[config.mk]
export PLATFORM = asap7
export DESIGN_NAME = mem_req_ctrl
export DESIGN_NICKNAME = d
export VERILOG_FILES = /design/src/rtl/mem_ctrl_pkg.sv /design/src/rtl/mem_req_fifo.sv /design/src/rtl/mem_req_ctrl.sv
export SDC_FILE = /design/constraint.sdc
export NUM_CORES = 1
export LEC_CHECK = 0
export BUFFER_PORTS_ARGS = -buffer_cell BUFx2_ASAP7_75t_R
export CAP_MARGIN = 0
export CORE_AREA = 2 2 14.3 14.5
export CORNER = BC
export CTS_BUF_LIST = BUFx4_ASAP7_75t_R BUFx8_ASAP7_75t_R BUFx16f_ASAP7_75t_R
export CTS_CLUSTER_SIZE = 40
export DETAILED_ROUTE_END_ITERATION = 7
export DIE_AREA = 0 0 16.3 16.5
export PLACE_DENSITY = 0.74
export SETUP_SLACK_MARGIN = 5.0
export SYNTH_ARGS = -nofsm -noshare
export SYNTH_HDL_FRONTEND = slang
export SYNTH_HIERARCHICAL = 1
export SYNTH_MINIMUM_KEEP_SIZE = 0
export SYNTH_SLANG_ARGS = --single-unit
[constraint.sdc]
# times in ps, capacitances in fF
create_clock -name clk -period 440 [get_ports clk]
set_clock_uncertainty 20 [all_clocks]
set_input_delay 22 -clock clk [delete_from_list [all_inputs] [get_ports clk]]
set_output_delay 22 -clock clk [all_outputs]
set_load 5 [all_outputs]
[src/rtl/mem_ctrl_pkg.sv]
// Shared types for the memory request sequencer.
//   MEM_ADDR_W / MEM_DATA_W : default memory geometry (32 x 8)
//   mem_req_t               : one buffered request (write flag, address, write data)
//   ctrl_state_e            : sequencer FSM states
package mem_ctrl_pkg;

  localparam int unsigned MEM_ADDR_W = 5;
  localparam int unsigned MEM_DATA_W = 8;

  typedef struct packed {
    logic                  write;
    logic [MEM_ADDR_W-1:0] addr;
    logic [MEM_DATA_W-1:0] wdata;
  } mem_req_t;

  typedef enum logic [1:0] {
    IDLE    = 2'd0,
    RD_WAIT = 2'd1,
    RESP    = 2'd2
  } ctrl_state_e;

endpackage

[src/rtl/mem_req_fifo.sv]
// In-order synchronous FIFO of mem_req_t entries.
//   clk, rst_n  : clock, asynchronous active-low reset
//   push, wdata : enqueue request (ignored when full)
//   pop, rdata  : dequeue head (ignored when empty); rdata shows the head
//   full, empty : occupancy flags derived from level
//   level       : current number of stored entries
// No fall-through: a pushed entry is visible at the head the cycle after.
module mem_req_fifo
  import mem_ctrl_pkg::*;
#(
  parameter int unsigned DEPTH = 4,
  localparam int unsigned PTR_W = $clog2(DEPTH),
  localparam int unsigned LVL_W = $clog2(DEPTH + 1)
) (
  input  logic             clk,
  input  logic             rst_n,
  input  logic             push,
  input  mem_req_t         wdata,
  input  logic             pop,
  output mem_req_t         rdata,
  output logic             full,
  output logic             empty,
  output logic [LVL_W-1:0] level
);

  mem_req_t         store [DEPTH];
  logic [PTR_W-1:0] wr_ptr;
  logic [PTR_W-1:0] rd_ptr;
  logic             push_ok;
  logic             pop_ok;

  assign full    = (level == LVL_W'(DEPTH));
  assign empty   = (level == '0);
  assign push_ok = push && !full;
  assign pop_ok  = pop && !empty;
  assign rdata   = store[rd_ptr];

  // Storage needs no reset; validity is tracked by level.
  always_ff @(posedge clk) begin
    if (push_ok) begin
      store[wr_ptr] <= wdata;
    end
  end

  // DEPTH is a power of two, so the pointers wrap naturally.
  always_ff @(posedge clk or negedge rst_n) begin
    if (!rst_n) begin
      wr_ptr <= '0;
      rd_ptr <= '0;
      level  <= '0;
    end else begin
      if (push_ok) begin
        wr_ptr <= wr_ptr + 1'b1;
      end
      if (pop_ok) begin
        rd_ptr <= rd_ptr + 1'b1;
      end
      case ({push_ok, pop_ok})
        2'b10:   level <= level + 1'b1;
        2'b01:   level <= level - 1'b1;
        default: level <= level;
      endcase
    end
  end

endmodule

[src/rtl/mem_req_ctrl.sv]
// Request sequencer in front of a synchronous 32x8 memory.
//   clk, rst_n                       : clock, asynchronous active-low reset
//   req_valid/req_ready              : request channel (write flag, addr, wdata)
//   rsp_valid/rsp_ready              : read response channel (rdata, addr)
//   read, write, addr, data_in       : registered memory pins, one-cycle strobes
//   data_out                         : memory read data
//   fifo_level, busy                 : occupancy and activity status
// Requests are executed strictly in order; read and write never overlap.
module mem_req_ctrl
  import mem_ctrl_pkg::*;
#(
  parameter int unsigned ADDR_W     = MEM_ADDR_W,
  parameter int unsigned DATA_W     = MEM_DATA_W,
  parameter int unsigned FIFO_DEPTH = 4,
  parameter int unsigned RD_LATENCY = 1,
  localparam int unsigned LVL_W     = $clog2(FIFO_DEPTH + 1)
) (
  input  logic              clk,
  input  logic              rst_n,
  input  logic              req_valid,
  output logic              req_ready,
  input  logic              req_write,
  input  logic [ADDR_W-1:0] req_addr,
  input  logic [DATA_W-1:0] req_wdata,
  output logic              rsp_valid,
  input  logic              rsp_ready,
  output logic [DATA_W-1:0] rsp_rdata,
  output logic [ADDR_W-1:0] rsp_addr,
  output logic              read,
  output logic              write,
  output logic [ADDR_W-1:0] addr,
  output logic [DATA_W-1:0] data_in,
  input  logic [DATA_W-1:0] data_out,
  output logic [LVL_W-1:0]  fifo_level,
  output logic              busy
);

  // Wide enough to hold RD_LATENCY even when it is 0.
  localparam int unsigned CNT_W = $clog2(RD_LATENCY + 2);

  ctrl_state_e      state;
  ctrl_state_e      state_d;
  logic [CNT_W-1:0] lat_cnt;
  logic             ready_q;

  mem_req_t         push_req;
  mem_req_t         head;
  logic             fifo_full;
  logic             fifo_empty;
  logic             push;
  logic             pop;

  logic             issue_wr;
  logic             issue_rd;
  logic             capture;
  logic             accept;

  // ready_q holds req_ready low during reset and for the release edge.
  assign req_ready = ready_q && !fifo_full;
  assign push      = req_valid && req_ready;
  assign pop       = issue_wr || issue_rd;
  assign accept    = rsp_valid && rsp_ready;
  assign busy      = !fifo_empty || (state != IDLE);

  always_comb begin
    push_req       = '0;
    push_req.write = req_write;
    push_req.addr  = req_addr;
    push_req.wdata = req_wdata;
  end

  mem_req_fifo #(
    .DEPTH (FIFO_DEPTH)
  ) u_fifo (
    .clk   (clk),
    .rst_n (rst_n),
    .push  (push),
    .wdata (push_req),
    .pop   (pop),
    .rdata (head),
    .full  (fifo_full),
    .empty (fifo_empty),
    .level (fifo_level)
  );

  // Writes behind an outstanding response may proceed because the read has
  // already completed at the memory; a head read must wait for the consumer.
  always_comb begin
    state_d  = state;
    issue_wr = 1'b0;
    issue_rd = 1'b0;
    capture  = 1'b0;
    case (state)
      IDLE: begin
        if (!fifo_empty) begin
          if (head.write) begin
            issue_wr = 1'b1;
          end else begin
            issue_rd = 1'b1;
            state_d  = RD_WAIT;
          end
        end
      end
      RD_WAIT: begin
        if (lat_cnt == CNT_W'(RD_LATENCY)) begin
          capture = 1'b1;
          state_d = RESP;
        end
      end
      RESP: begin
        if (accept) begin
          state_d = IDLE;
          if (!fifo_empty) begin
            if (head.write) begin
              issue_wr = 1'b1;
            end else begin
              issue_rd = 1'b1;
              state_d  = RD_WAIT;
            end
          end
        end else if (!fifo_empty && head.write) begin
          issue_wr = 1'b1;
        end
      end
      default: state_d = IDLE;
    endcase
  end

  always_ff @(posedge clk or negedge rst_n) begin
    if (!rst_n) begin
      ready_q <= 1'b0;
      state   <= IDLE;
      lat_cnt <= '0;
    end else begin
      ready_q <= 1'b1;
      state   <= state_d;
      if (issue_rd) begin
        lat_cnt <= '0;
      end else if (state == RD_WAIT) begin
        lat_cnt <= lat_cnt + 1'b1;
      end
    end
  end

  // Memory pins: strobes follow the issue decision for one cycle only.
  always_ff @(posedge clk or negedge rst_n) begin
    if (!rst_n) begin
      read    <= 1'b0;
      write   <= 1'b0;
      addr    <= '0;
      data_in <= '0;
    end else begin
      read  <= issue_rd;
      write <= issue_wr;
      if (pop) begin
        addr <= head.addr;
      end
      if (issue_wr) begin
        data_in <= head.wdata;
      end
    end
  end

  // addr still holds the read address at capture: nothing issues in RD_WAIT.
  always_ff @(posedge clk or negedge rst_n) begin
    if (!rst_n) begin
      rsp_valid <= 1'b0;
      rsp_rdata <= '0;
      rsp_addr  <= '0;
    end else if (capture) begin
      rsp_valid <= 1'b1;
      rsp_rdata <= data_out;
      rsp_addr  <= addr;
    end else if (accept) begin
      rsp_valid <= 1'b0;
    end
  end

endmodule

# Yosys cells after proc, flatten, opt, wreduce, memory -nomap -nowiden

Memories as Yosys holds them, arrays and structs flattened.
Index checks and enable logic that the tools add are counted.

Register bits: 41
RAM bits: 56
Word-level logic and storage cells: 71
Memories: 1

Memories:

| name         | words | bits a word | read ports | clocked after memory_dff | wr ports | RTL line           | source |
|---|---|---|---|---|---|---|---|
| u_fifo.store | 4     | 14          | 1          | 0                        | 1        | mem_req_fifo.sv:26 | `mem_req_t store [DEPTH];` |

$add $sub $neg: 5
Equality and inequality tests: 10
Mux-type cells: 25
Reductions and logical operators: 17

Operators with widths:

| cell                                                                  | count |
|---|---|
| 1-bit 2-to-1 mux                                                      | 15 |
| 2-bit 2-to-1 mux                                                      | 6 |
| 2-bit != test, second input constant                                  | 4 |
| 2-bit nonzero test                                                    | 4 |
| 2-bit by 1-bit adder with 2-bit output, second input constant         | 3 |
| 2-bit by 1-bit equality test with 1-bit output, second input constant | 3 |
| 1-bit logical AND                                                     | 6 |
| 2-bit case mux with 3 select lines                                    | 1 |
| 3-bit case mux with 2 select lines                                    | 1 |
| 2-bit equality test, second input constant                            | 2 |
| 1-bit case mux with 2 select lines                                    | 2 |
| 4-bit AND reduction                                                   | 1 |
| 3-bit by 1-bit adder with 3-bit output, second input constant         | 1 |
| 3-bit equality test, second input constant                            | 1 |
| 3-bit logical NOT                                                     | 1 |
| 3-bit by 1-bit subtractor with 3-bit output, second input constant    | 1 |
| 1-bit logical NOT                                                     | 2 |
| 2-bit logical NOT                                                     | 1 |
| 1-bit logical OR                                                      | 2 |

# Depth between registers and ports, before layout

Gate-level depths: netlist of the first run.

Depth after elaboration: 10
Mapped depth: 11
Depth with buffers taken out: 9

# Modules after synthesis

Netlist of the first run, hierarchy kept.

Modules (own cells, without submodules):

| module       | times used | cells each | area each (um^2) |
|---|---|---|---|
| mem_req_fifo | 1          | 339        | 44.323 |
| mem_req_ctrl | 1          | 147        | 22.147 |

# Worst setup path before layout of the first run

No wires, ideal clock.

Kind: reg-to-reg
From: register u_fifo.rd_ptr[0]
To: register u_fifo.level[2]
Data arrival time: 263.0 ps
Setup slack: 151.0 ps
Stages on the path, launching flop included: 10
Buffers on the path: 2
Period minus slack after synthesis: 289.0 ps
Path through: DFFASRHQNx1 -> BUFx2 -> BUFx2 -> OA21x2 -> AO21x1 -> AOI211x1 -> NOR2x2 -> OR3x1 -> OR3x1 -> OA211x2

RTL lines:

| what                   | RTL line           | source |
|---|---|---|
| start, declared        | mem_req_fifo.sv:28 | `logic [PTR_W-1:0] rd_ptr;` |
| start signal, assigned | mem_req_fifo.sv:56 | `rd_ptr <= rd_ptr + 1'b1;` |
| end signal, assigned   | mem_req_fifo.sv:59 | `2'b10: level <= level + 1'b1;` |
| end signal, assigned   | mem_req_fifo.sv:60 | `2'b01: level <= level - 1'b1;` |
| end signal, assigned   | mem_req_fifo.sv:61 | `default: level <= level;` |
| end, declared          | mem_req_fifo.sv:23 | `output logic [LVL_W-1:0] level` |

# Worst setup path after layout of the first run

From: register u_fifo.level[0]
To: memory u_fifo/store[0][3] (netlist name)

Cells in the longest elaborated chain, start to end: 7

Ends and longest elaborated chain:

| what                                   | RTL line           | source |
|---|---|---|
| 3-bit equality test                    | mem_req_fifo.sv:32 | `assign full = (level == LVL_W'(DEPTH));` |
| via fifo_full                          | mem_req_ctrl.sv:48 | `logic fifo_full;` |
| 1-bit logical NOT                      | mem_req_ctrl.sv:59 | `assign req_ready = ready_q && !fifo_full;` |
| 1-bit logical AND                      | mem_req_ctrl.sv:59 |  |
| 1-bit logical AND                      | mem_req_ctrl.sv:60 | `assign push = req_valid && req_ready;` |
| via push                               | mem_req_ctrl.sv:50 | `logic push;` |
| 1-bit logical AND                      | mem_req_fifo.sv:34 | `assign push_ok = push && !full;` |
| 1-bit 2-to-1 mux                       | mem_req_fifo.sv:40 | `if (push_ok) begin` |
| 1-bit 2-to-1 mux (implied by the code) | mem_req_fifo.sv:41 | `store[wr_ptr] <= wdata;` |
| end, declared                          | mem_req_fifo.sv:26 |  |

The timed path passes the listed nets, and every way through them passes these cells.

==> results of run 1 <==
-- flip-flops by register name, summed over array words and instances, names as in the netlist, 3 cells and up --
name,cells
rsp_addr,5
data_in,8
rsp_rdata,8
u_fifo/level,3
u_fifo/store,56
addr,5
-- metal layers --
| metal | share of wire [%] | global-route usage, % | up-vias |
|---|---|---|---|
| M1 | - | - | 1866 |
| M2 | 41 | 13.1 | 2501 |
| M3 | 47 | 11.1 | 197 |
| M4 | 8.7 | 1.80 | 38 |
| M5 | 3.5 | 1.97 | 0 |
| M6 | 0 | 0 | 0 |
| M7 | 0 | 0 | - |
-- cells by family after synthesis --
group	Yosys count	share of synthesized area (%)
AND/OR/NAND/NOR	143	19.2
AO/OA/AOI/OAI	141	21.8
buffers and inverters	99	9.91
flip-flops	97	47.9
XOR/XNOR	4	0.965
other	2	0.132
-- worst max-delay path, stage by stage (launching register included) --
cell,delay [ps]
DFFASRHQNx1,64
AND2x2,29
AND2x2,16
NOR2x1,8
AND2x2,23
AND3x1,22
OAI21x1,57
NAND2x1,25
OA21x2,19
BUFx2,14
-- metrics by stage --
stage | cells | area, sq um | utilization (%) | hold WS [ps] | power, W
final | 757 | 80.2 | 54.1 | 3.79 | 0.00187
after global routing | 757 | 80.2 | 54.1 | 1.45 | 0.00194
after CTS | 757 | 80.2 | 54.1 | 1.34 | 0.00187
after detailed placement | 648 | 71.9 | 48.5 | 14.4 | 0.00164
after global placement | 648 | 71.9 | 48.5 | 14.7 | 0.00163
after floorplan | 526 | 68.2 | - | -14.9 | 0.00155
-- final cells by class --
class | count | area [sq um] | area share [%]
Timing Repair Buffer | 153 | 11.2 | 14.0
Clock inverter | 4 | 0.248 | 0.309
Multi-Input combinational cell | 288 | 27.9 | 34.8
Tap cell | 90 | 2.62 | 3.27
Inverter | 71 | 3.16 | 3.95
Sequential cell | 97 | 31.9 | 39.7
Clock buffer | 12 | 1.30 | 1.62
Tie cell | 42 | 1.84 | 2.29
-- final timing paths --
path	cells after the start	end	slack (ps)
worst max-delay path	9	u_fifo/store[0][3]$_DFFE_PP_	118
worst min-delay path	4	u_fifo/level[2]$_DFFE_PN0P_	4
worst max register to register	9	u_fifo/store[0][3]$_DFFE_PP_	118
worst min register to register	2	u_fifo/store[3][0]$_DFFE_PP_	25
max in group asynchronous	4	rsp_rdata[4]$_DFFE_PN0P_	360
min in group asynchronous	4	u_fifo/level[1]$_DFFE_PN0P_	10
-- report_power, final --
group	internal, W	switching (W)	total [W]
registers	0.000604	0.000119	0.000722
logic	0.000501	0.000464	0.000965
clock network	0.0000732	0.000106	0.000179
-- cell usage after synthesis, drive strengths merged --
cell	count	area (sq um)
NAND2	81	7.20
INV	71	3.16
OA21	69	7.04
DFFHQN	56	16.3
AO21	47	4.26
DFFASRHQN	41	15.5
BUF	28	3.43
AND3	21	1.84
OA211	17	1.98
AND2	13	1.14
OR3	12	1.09
NOR2	11	1.02
OAI21	4	0.467
OR2	4	0.379
XNOR2	3	0.481
AO211	2	0.467
TIEHI	2	0.0875
AOI211	1	0.175
AOI21	1	0.117
OR4	1	0.102
XOR2	1	0.160
==> metrics.txt, run 1 <==
# TYPE chip_impl_metric gauge
chip_impl_info{name="run_status",value="complete, no violations"} 1
chip_impl_metric{name="achievable-frequency",unit="MHz"} 3110
chip_impl_metric{name="wl_m2",unit="um"} 491
chip_impl_info{name="critPathKind",value="flip-flop to flip-flop"} 1
chip_impl_metric{name="detailroute.wirelength.m4",unit="um"} 105
chip_impl_metric{name="worst_slew_pin_slew",unit="ps"} 187
chip_impl_metric{name="global_route.overflow_total",unit=""} 0
chip_impl_metric{name="cts_inserted_buffers",unit=""} 9
chip_impl_info{name="tritoncts",value="done"} 1
chip_impl_metric{name="cts_max_level",unit=""} 3
chip_impl_metric{name="max_slew_margin",unit="%"} 41.6
chip_impl_info{name="r2r_start",value="u_fifo/level[0]$_DFFE_PN0P_"} 1
chip_impl_metric{name="tns",unit="ps"} 0
chip_impl_metric{name="rows",unit=""} 45
chip_impl_metric{name="period_needed",unit="ps"} 322
chip_impl_info{name="final_cell_mix",value="BUFx2 (152), NAND2x1 (79), OA21x2 (69), INVx1 (67), DFFHQNx1 (56)"} 1
chip_impl_metric{name="avgRoutedWirePerCell",unit="um"} 1.59
chip_impl_metric{name="total_track_usage",unit="%"} 5.72
chip_impl_metric{name="clock_latency",unit="ps"} 49
chip_impl_info{name="kind_of_start_point_of_the_critical_path",value="flip-flop"} 1
chip_impl_metric{name="layout-drive-gt1-share",unit="%"} 44.4
chip_impl_info{name="path_type_of_the_worst_min_delay_path",value="input port to flip-flop"} 1
chip_impl_metric{name="n_fill_cell",unit=""} 787
chip_impl_metric{name="initialDrtViolationCount",unit=""} 104
chip_impl_metric{name="timing.final.hold_violations",unit=""} 0
chip_impl_metric{name="pre_cts_slack",unit="ps"} 127
chip_impl_metric{name="static_power_due_to_leakage",unit="nW"} 43.0
chip_impl_metric{name="die_h",unit="um"} 16.5
chip_impl_metric{name="finalNetCount",unit=""} 688
chip_impl_metric{name="clock_sink_count",unit=""} 97
chip_impl_metric{name="grt_first_pass_wirelength",unit="um"} 2020
chip_impl_metric{name="critical_path.max_fanout",unit=""} 28
chip_impl_metric{name="worst-endpoint-required",unit="ps"} 461
chip_impl_metric{name="cts_hold_buffers",unit=""} 93
chip_impl_metric{name="post_cts_resize_count",unit=""} 0
chip_impl_metric{name="hpwl",unit="um"} 830
chip_impl_metric{name="synth.yosys.seq_area_share",unit="%"} 47.9
chip_impl_metric{name="postLayoutSetupSlackWorst",unit="ps"} 118
chip_impl_metric{name="drcViolationCount",unit=""} 0
chip_impl_metric{name="setup-violations-final",unit=""} 0
chip_impl_metric{name="vias_per_cell",unit=""} 6.08
chip_impl_metric{name="irDropWorstVdd",unit="uV"} 5460
chip_impl_metric{name="area_growth_syn_to_layout",unit="%"} 20.6
chip_impl_metric{name="max_cap_violations",unit=""} 0
chip_impl_metric{name="avgSynthCellArea",unit="sq um"} 0.137
chip_impl_metric{name="number_of_global_route_vias_before_repair",unit=""} 4307
chip_impl_metric{name="final_min_period_over_clock_period",unit="%"} 73.2
chip_impl_metric{name="cts.path.max_buffers",unit=""} 2
chip_impl_info{name="timing.hold.worst.start",value="req_valid"} 1
chip_impl_metric{name="slew_violations",unit=""} 0
chip_impl_info{name="final_common_cell",value="BUFx2"} 1
chip_impl_metric{name="die_width",unit="um"} 16.3
chip_impl_info{name="critPathCaptureType",value="flip-flop"} 1
chip_impl_metric{name="floorplan.initialDensity",unit="%"} 44.8
chip_impl_metric{name="drt_wl_total",unit="um"} 1210
chip_impl_metric{name="vias",unit=""} 4602
chip_impl_metric{name="power.density_cell_area",unit="mW/mm^2"} 23300
chip_impl_metric{name="core_region_area",unit="sq um"} 148
chip_impl_metric{name="die_area",unit="sq um"} 269
chip_impl_metric{name="synthesis.area",unit="sq um"} 66.5
chip_impl_metric{name="drt-pass1-iter-count",unit=""} 4
chip_impl_metric{name="synth.ff_latch_count",unit=""} 97
chip_impl_metric{name="clk_transition_reported_paths",unit="ps"} 20
chip_impl_metric{name="top_level_ports",unit=""} 60
chip_impl_metric{name="largest_net_degree_at_the_start_of_global_routing",unit=""} 59
chip_impl_metric{name="antenna_cells_inserted",unit=""} 0
chip_impl_metric{name="synth.distinct_cells",unit=""} 31
chip_impl_info{name="cts_root_buf",value="BUFx4"} 1
chip_impl_metric{name="gpl.final_weighted_congestion",unit=""} 0.533
chip_impl_metric{name="cts_post_setup_buffers_inserted",unit=""} 0
chip_impl_info{name="cp-startpoint",value="u_fifo/level[0]$_DFFE_PN0P_"} 1
chip_impl_metric{name="postSynthCellCount",unit=""} 486
chip_impl_info{name="grt_setup_unrepaired",value="no"} 1
chip_impl_metric{name="arrival",unit="ps"} 343
chip_impl_metric{name="drtAntennaViolNets",unit=""} 0
chip_impl_metric{name="synth_warnings",unit=""} 33
chip_impl_metric{name="m3_wirelength",unit="um"} 568
chip_impl_metric{name="count_of_input_and_output_buffers",unit=""} 59
Note: power is estimated with default switching activity, not from simulation.
==> run 2, diff against run 1 <==
Clock period 440 ps to 300 ps, I/O delays scaled along.
==> metrics.txt, run 2 (synthesized netlist as in run 1, its figures left out) <==
# TYPE chip_impl_metric gauge
chip_impl_metric{name="final_util",unit="%"} 55.6
chip_impl_metric{name="static_power_due_to_leakage",unit="nW"} 44.9
chip_impl_metric{name="irDropWorstVdd",unit="uV"} 7510
chip_impl_metric{name="clock_sink_count",unit=""} 97
chip_impl_metric{name="rows",unit=""} 45
chip_impl_metric{name="worst-endpoint-required",unit="ps"} 322
chip_impl_metric{name="drt-pass1-iter-count",unit=""} 4
chip_impl_metric{name="antenna_cells_inserted",unit=""} 0
chip_impl_metric{name="r2r_cells",unit=""} 9
chip_impl_metric{name="clock_latency",unit="ps"} 50
chip_impl_metric{name="top_level_ports",unit=""} 60
chip_impl_metric{name="global_route.overflow_total",unit=""} 0
chip_impl_metric{name="clock_power_share",unit="%"} 10.4
chip_impl_metric{name="pwr-share-seq",unit="%"} 37.6
chip_impl_metric{name="max_slew_margin",unit="%"} 56.8
chip_impl_metric{name="combinational_share_of_power",unit="%"} 52.0
chip_impl_metric{name="cts_post_setup_buffers_inserted",unit=""} 0
chip_impl_metric{name="sw_frac_of_total",unit="%"} 37.4
chip_impl_metric{name="die_width",unit="um"} 16.3
chip_impl_info{name="kind_of_start_point_of_the_critical_path",value="flip-flop"} 1
chip_impl_metric{name="floorplan.initialDensity",unit="%"} 44.8
chip_impl_metric{name="period_needed",unit="ps"} 286
chip_impl_metric{name="core_region_area",unit="sq um"} 148
chip_impl_metric{name="count_of_input_and_output_buffers",unit=""} 59
chip_impl_info{name="regToRegEndpoint",value="u_fifo/store[2][13]$_DFFE_PP_"} 1
chip_impl_metric{name="initialDrtViolationCount",unit=""} 91
chip_impl_metric{name="cts_inserted_buffers",unit=""} 9
chip_impl_metric{name="setup-violations-final",unit=""} 0
chip_impl_info{name="tritoncts",value="done"} 1
chip_impl_metric{name="layout-drive-gt1-share",unit="%"} 46.3
chip_impl_metric{name="final_min_period_over_clock_period",unit="%"} 95.4
chip_impl_metric{name="tns",unit="ps"} 0
chip_impl_info{name="cp-startpoint",value="u_fifo/level[1]$_DFFE_PN0P_"} 1
chip_impl_info{name="top_usage_layer",value="M2"} 1
chip_impl_metric{name="achievable-frequency",unit="MHz"} 3490
chip_impl_metric{name="timing.final.hold_violations",unit=""} 0
chip_impl_metric{name="vias",unit=""} 4745
chip_impl_info{name="cts_root_buf",value="BUFx4"} 1
chip_impl_metric{name="drtAntennaViolNets",unit=""} 0
chip_impl_metric{name="drt_wl_total",unit="um"} 1310
chip_impl_info{name="final_cell_mix",value="BUFx2 (169), NAND2x1 (79), OA21x2 (69), INVx1 (67), DFFHQNx1 (56)"} 1
chip_impl_info{name="biggest_registers_after_layout",value="u_fifo/store (56), data_in (8), rsp_rdata (8)"} 1
chip_impl_info{name="cp_common_cell",value="AND2x2"} 1
chip_impl_metric{name="vias_per_cell",unit=""} 6.08
chip_impl_info{name="critical_path.slowest_cell",value="DFFASRHQNx1"} 1
chip_impl_info{name="run_status",value="complete, no violations"} 1
chip_impl_metric{name="power.internal",unit="W"} 0.00175
chip_impl_metric{name="postLayoutSetupSlackWorst",unit="ps"} 13.7
chip_impl_metric{name="hpwl",unit="um"} 862
chip_impl_info{name="critPathCaptureType",value="flip-flop"} 1
chip_impl_metric{name="grt_first_pass_wirelength",unit="um"} 2160
chip_impl_info{name="final_common_cell",value="BUFx2"} 1
chip_impl_info{name="max_flop_register",value="u_fifo/store"} 1
chip_impl_metric{name="cts.path.max_buffers",unit=""} 2
chip_impl_metric{name="max_cap_violations",unit=""} 0
chip_impl_metric{name="p_switching",unit="W"} 0.00104
chip_impl_metric{name="largest_net_degree_at_the_start_of_global_routing",unit=""} 45
chip_impl_info{name="path_type_of_the_worst_min_delay_path",value="input port to asynchronous set/reset pin"} 1
chip_impl_metric{name="m3_track_demand_over_resource_in_global_routing",unit="%"} 12.6
chip_impl_metric{name="clk_transition_reported_paths",unit="ps"} 22
chip_impl_info{name="worstSetupEndpoint",value="u_fifo/store[2][13]$_DFFE_PP_"} 1
chip_impl_metric{name="worst_slew_pin_slew",unit="ps"} 138
chip_impl_info{name="grt_setup_unrepaired",value="no"} 1
chip_impl_metric{name="drcViolationCount",unit=""} 0
chip_impl_metric{name="ff2ff_setup_slack",unit="ps"} 14
chip_impl_metric{name="die_h",unit="um"} 16.5
chip_impl_metric{name="avgRoutedWirePerCell",unit="um"} 1.68
chip_impl_metric{name="gpl.final_weighted_congestion",unit=""} 0.548
chip_impl_metric{name="groute.layer.m4.usage",unit="%"} 1.36
chip_impl_metric{name="groute.layer.m2.usage",unit="%"} 13.8
chip_impl_metric{name="post_cts_resize_count",unit=""} 0
chip_impl_metric{name="layoutNonFillerInstCount",unit=""} 781
chip_impl_info{name="worstPathCellList",value="AND2x2 > AND2x2 > NOR2x1 > AND2x2 > NAND2x1 > AO211x2 > NAND2x1 > OA21x2 > BUFx2"} 1
chip_impl_metric{name="cts_max_level",unit=""} 3
chip_impl_info{name="r2r_start",value="u_fifo/level[1]$_DFFE_PN0P_"} 1
chip_impl_metric{name="die_area",unit="sq um"} 269
chip_impl_metric{name="power.density_cell_area",unit="mW/mm^2"} 33900
chip_impl_metric{name="number_of_global_route_vias_before_repair",unit=""} 4529
chip_impl_metric{name="pre_cts_slack",unit="ps"} 31.3
chip_impl_metric{name="finalNetCount",unit=""} 712
chip_impl_metric{name="arrival",unit="ps"} 308
chip_impl_metric{name="largest_reg_flops",unit=""} 56
chip_impl_metric{name="total_track_usage",unit="%"} 6.13
chip_impl_metric{name="critical_path.max_fanout",unit=""} 28
chip_impl_metric{name="place.detailed.instances",unit=""} 655
chip_impl_metric{name="area_growth_syn_to_layout",unit="%"} 24.1
chip_impl_metric{name="slew_violations",unit=""} 0
chip_impl_metric{name="largest_incremental_delay_on_the_critical_path",unit="ps"} 64
chip_impl_info{name="critPathKind",value="flip-flop to flip-flop"} 1
-- run 2: final cells by class --
class / instances / area [sq um]
tie cells: 42 / 1.84
clock buffers: 10 / 1.24
clock inverters: 6 / 0.685
repair buffers: 177 / 13.1
inverters: 71 / 3.16
multi-input cells: 288 / 27.9
well taps: 90 / 2.62
flip-flops and latches: 97 / 31.9
fillers: 781 / 65.8
-- run 2: power by group through the flow --
stage | Combinational [W] | Clock [W] | Sequential, W
floorplan | 0.00122 | 0 | 0.00105
global placement | 0.00134 | 0 | 0.00107
detailed placement | 0.00136 | 0 | 0.00107
CTS | 0.00145 | 0.000292 | 0.00105
global route | 0.00152 | 0.000307 | 0.00107
finish | 0.00145 | 0.000290 | 0.00105
-- run 2: worst min path at each step --
stage	cells after the start	slack [ps]	endpoint	startpoint
2_1_floorplan	0	-22	addr[0]$_DFFE_PN0P_	rst_n
3_3_place_gp	2	7	rsp_valid$_DFFE_PN0P_	rsp_ready
3_5_place_dp	2	8	rsp_valid$_DFFE_PN0P_	rsp_ready
4_1_cts	6	2	rsp_rdata[1]$_DFFE_PN0P_	data_out[1]
5_1_grt	6	3	rsp_rdata[0]$_DFFE_PN0P_	data_out[0]
6_report	4	2	data_in[5]$_DFFE_PN0P_	rst_n
-- run 2: what timing repair did --
| item | CTS | global route |
|---|---|---|
| hold buffers | 110 | 0 |
| hold endpoints to repair | 114 | 0 |
| endpoints found under the setup margin | 0 | 0 |
-- run 2: layer usage --
| metal | vias up | wire length, um |
|---|---|---|
| M1 | 1914 | - |
| M2 | 2579 | 535 |
| M3 | 215 | 644 |
| M4 | 37 | 92 |
| M5 | 0 | 40 |
| M6 | 0 | 0 |
| M7 | - | 0 |
-- run 2: worst max-delay path, delay by kind of cell (launching register included) --
kind	cells	cell delay (ps)
AO/OA/AOI/OAI	2	61
buffers and inverters	1	13
flip-flops	1	64
AND/OR/NAND/NOR	6	104
-- run 2: stage by stage --
step / total power, W / hold WS, ps / area (sq um)
floorplan: 0.00227 / -21.9 / 68.2
global placement: 0.00241 / 7.46 / 72.5
detailed placement: 0.00243 / 7.56 / 72.5
CTS: 0.00280 / 2.27 / 82.5
global route: 0.00289 / 3.20 / 82.5
finish: 0.00279 / 1.92 / 82.5
==> run 3, diff against run 2 <==
Settings changed: CELL_PAD_IN_SITES_DETAIL_PLACEMENT set to 0, CELL_PAD_IN_SITES_GLOBAL_PLACEMENT set to 2, CORE_AREA 2 2 14.3 14.5 to 2 2 15.2 15.4, DIE_AREA 0 0 16.3 16.5 to 0 0 17.2 17.4, PLACE_DENSITY 0.74 to 0.89.
==> metrics.txt, run 3 (synthesized netlist as in run 1, its figures left out) <==
# TYPE chip_impl_metric gauge
chip_impl_metric{name="top_level_ports",unit=""} 60
chip_impl_info{name="cp-startpoint",value="u_fifo/level[2]$_DFFE_PN0P_"} 1
chip_impl_metric{name="drt_wl_total",unit="um"} 1340
chip_impl_metric{name="rows",unit=""} 49
chip_impl_metric{name="drcViolationCount",unit=""} 0
chip_impl_metric{name="avgRoutedWirePerCell",unit="um"} 1.68
chip_impl_info{name="max_flop_register",value="u_fifo/store"} 1
chip_impl_metric{name="gpl.final_weighted_congestion",unit=""} 0.536
chip_impl_metric{name="cts_max_level",unit=""} 3
chip_impl_metric{name="worst_slew_pin_slew",unit="ps"} 167
chip_impl_metric{name="irDropWorstVdd",unit="uV"} 6270
chip_impl_metric{name="seqCellArea",unit="sq um"} 31.9
chip_impl_metric{name="static_power_due_to_leakage",unit="nW"} 45.5
chip_impl_info{name="r2r_start",value="u_fifo/level[2]$_DFFE_PN0P_"} 1
chip_impl_metric{name="clock_sink_count",unit=""} 97
chip_impl_metric{name="vias_per_cell",unit=""} 6.04
chip_impl_info{name="run_status",value="complete, no violations"} 1
chip_impl_metric{name="floorplan.initialDensity",unit="%"} 38.3
chip_impl_info{name="timing.critical_path.max_delay_family",value="simple AND/OR/NAND/NOR gates"} 1
chip_impl_info{name="critical_path.slowest_cell",value="DFFASRHQNx1"} 1
chip_impl_metric{name="final_design_area_no_fill",unit="sq um"} 83.1
chip_impl_metric{name="place.detailed.instances",unit=""} 668
chip_impl_metric{name="largest_incremental_delay_on_the_critical_path",unit="ps"} 48
chip_impl_metric{name="combinational_share_of_power",unit="%"} 52.1
chip_impl_metric{name="power.density_cell_area",unit="mW/mm^2"} 33800
chip_impl_metric{name="multi_input_comb_area",unit="sq um"} 27.9
chip_impl_metric{name="layoutNonFillerInstCount",unit=""} 795
chip_impl_metric{name="die_h",unit="um"} 17.4
chip_impl_info{name="worstPathCellList",value="BUFx3 > AND3x1 > INVx1 > NAND2x1 > NOR2x2 > INVx1 > OR3x1 > AND3x1 > AO21x1"} 1
chip_impl_metric{name="clock_power_share",unit="%"} 10.7
chip_impl_metric{name="critical_path.max_fanout",unit=""} 9
chip_impl_metric{name="timing.final.hold_violations",unit=""} 0
chip_impl_info{name="kind_of_start_point_of_the_critical_path",value="flip-flop"} 1
chip_impl_metric{name="clock_latency",unit="ps"} 50
chip_impl_metric{name="die_width",unit="um"} 17.2
chip_impl_metric{name="pwr-share-seq",unit="%"} 37.2
chip_impl_metric{name="crit_buf_inv",unit=""} 3
chip_impl_metric{name="count_of_input_and_output_buffers",unit=""} 59
chip_impl_metric{name="vias",unit=""} 4804
chip_impl_info{name="cts_root_buf",value="BUFx4"} 1
chip_impl_metric{name="core_region_area",unit="sq um"} 174
chip_impl_metric{name="sw_frac_of_total",unit="%"} 36.8
chip_impl_metric{name="largest_reg_flops",unit=""} 56
chip_impl_info{name="biggest_registers_after_layout",value="u_fifo/store (56), data_in (8), rsp_rdata (8)"} 1
chip_impl_metric{name="layout-drive-gt1-share",unit="%"} 46.8
chip_impl_metric{name="achievable-frequency",unit="MHz"} 3750
chip_impl_metric{name="hpwl",unit="um"} 895
chip_impl_metric{name="antenna_cells_inserted",unit=""} 0
chip_impl_metric{name="drt-pass1-iter-count",unit=""} 4
chip_impl_metric{name="cts_inserted_buffers",unit=""} 9
chip_impl_metric{name="total_track_usage",unit="%"} 5.54
chip_impl_metric{name="p_switching",unit="W"} 0.00104
chip_impl_metric{name="power.internal",unit="W"} 0.00177
chip_impl_metric{name="dpl_cell_area",unit="sq um"} 73.1
chip_impl_metric{name="finalNetCount",unit=""} 718
chip_impl_metric{name="worst-endpoint-required",unit="ps"} 316
chip_impl_metric{name="final_util",unit="%"} 47.9
chip_impl_info{name="critPathKind",value="flip-flop to flip-flop"} 1
chip_impl_metric{name="totalPowerFinal",unit="W"} 0.00281
chip_impl_metric{name="arrival",unit="ps"} 283
chip_impl_metric{name="global_route.overflow_total",unit=""} 0
chip_impl_metric{name="max_slew_margin",unit="%"} 47.7
chip_impl_info{name="final_cell_mix",value="BUFx2 (170), NAND2x1 (79), OA21x2 (69), INVx1 (67), DFFHQNx1 (56)"} 1
chip_impl_metric{name="number_of_global_route_vias_before_repair",unit=""} 4490
chip_impl_metric{name="slew_violations",unit=""} 0
chip_impl_info{name="grt_setup_unrepaired",value="no"} 1
chip_impl_info{name="final_common_cell",value="BUFx2"} 1
chip_impl_metric{name="area_growth_syn_to_layout",unit="%"} 25.0
chip_impl_metric{name="n_fill_cell",unit=""} 865
chip_impl_metric{name="drtAntennaViolNets",unit=""} 0
chip_impl_metric{name="setup-violations-final",unit=""} 0
chip_impl_metric{name="period_needed",unit="ps"} 267
chip_impl_metric{name="grt_first_pass_wirelength",unit="um"} 2180
chip_impl_info{name="tritoncts",value="done"} 1
chip_impl_metric{name="cts_post_setup_buffers_inserted",unit=""} 0
chip_impl_metric{name="largest_net_degree_at_the_start_of_global_routing",unit=""} 42
chip_impl_metric{name="cts.path.max_buffers",unit=""} 2
chip_impl_info{name="critPathCaptureType",value="flip-flop"} 1
chip_impl_metric{name="clk_transition_reported_paths",unit="ps"} 22
chip_impl_metric{name="final_min_period_over_clock_period",unit="%"} 89.0
chip_impl_info{name="path_type_of_the_worst_min_delay_path",value="input port to flip-flop"} 1
chip_impl_info{name="timing.hold.worst.start",value="data_out[1]"} 1
chip_impl_metric{name="die_area",unit="sq um"} 299
chip_impl_metric{name="max_cap_violations",unit=""} 0
chip_impl_metric{name="tns",unit="ps"} 0
chip_impl_metric{name="initialDrtViolationCount",unit=""} 57
-- run 3: changes by cell type in the layout (fill, tap and decap cells not counted), sizes merged --
cell and delta:
BUF +8, CKINVDC -1, INV -1
-- run 3: repair_timing --
action | 4_1_cts | 5_1_grt
resized for setup | 0 | 0
hold buffers | 110 | 1
hold endpoints to repair | 119 | 2
-- run 3: tightest hold or removal path, stage by stage --
cell and delay (ps):
BUFx2 11, BUFx2 12, BUFx2 12, BUFx2 12, AO21x1 14, BUFx2 13
-- run 3: path summary, 6_finish.rpt --
check	cells after the start	slack, ps	endpoint
hold reg to reg	2	25	u_fifo/store[1][7]$_DFFE_PP_
max in group asynchronous	5	206	data_in[5]$_DFFE_PN0P_
setup reg to reg	9	33	u_fifo/level[1]$_DFFE_PN0P_
setup / recovery	9	33	u_fifo/level[1]$_DFFE_PN0P_
hold / removal	6	5	rsp_rdata[1]$_DFFE_PN0P_
min in group asynchronous	5	6	data_in[4]$_DFFE_PN0P_
-- run 3: layout make-up --
class	instances	share of cell area [%]
clock buffers	12	1.83
clock inverters	4	0.386
inverters	71	3.81
multi-input cells	288	33.6
flip-flops and latches	97	38.4
well taps	98	3.44
tie cells	42	2.21
repair buffers	183	16.4
-- run 3: routing by layer --
layer	global-route usage, %	vias up	wire length, um
M7	0	-	0
M6	0	0	0
M5	2.05	0	42
M4	1.19	36	81
M3	10.8	218	639
M2	12.9	2624	573
M1	-	1926	-
-- run 3: power by group through the flow --
stage / sequential [W] / combinational (W) / clock, W
after detailed placement: 0.00107 / 0.00138 / 0
final: 0.00105 / 0.00146 / 0.000301
after floorplan: 0.00105 / 0.00122 / 0
after CTS: 0.00105 / 0.00147 / 0.000305
after global placement: 0.00106 / 0.00136 / 0
after global routing: 0.00106 / 0.00154 / 0.000319
-- run 3: through the flow --
| stage | hold WS, ps | setup slack [ps] |
|---|---|---|
| after floorplan | -21.9 | 11.0 |
| final | 4.53 | 33.0 |
| after detailed placement | 6.89 | 40.6 |
| after CTS | 1.20 | 35.0 |
| after global routing | 2.02 | 25.5 |
| after global placement | 7.05 | 44.5 |
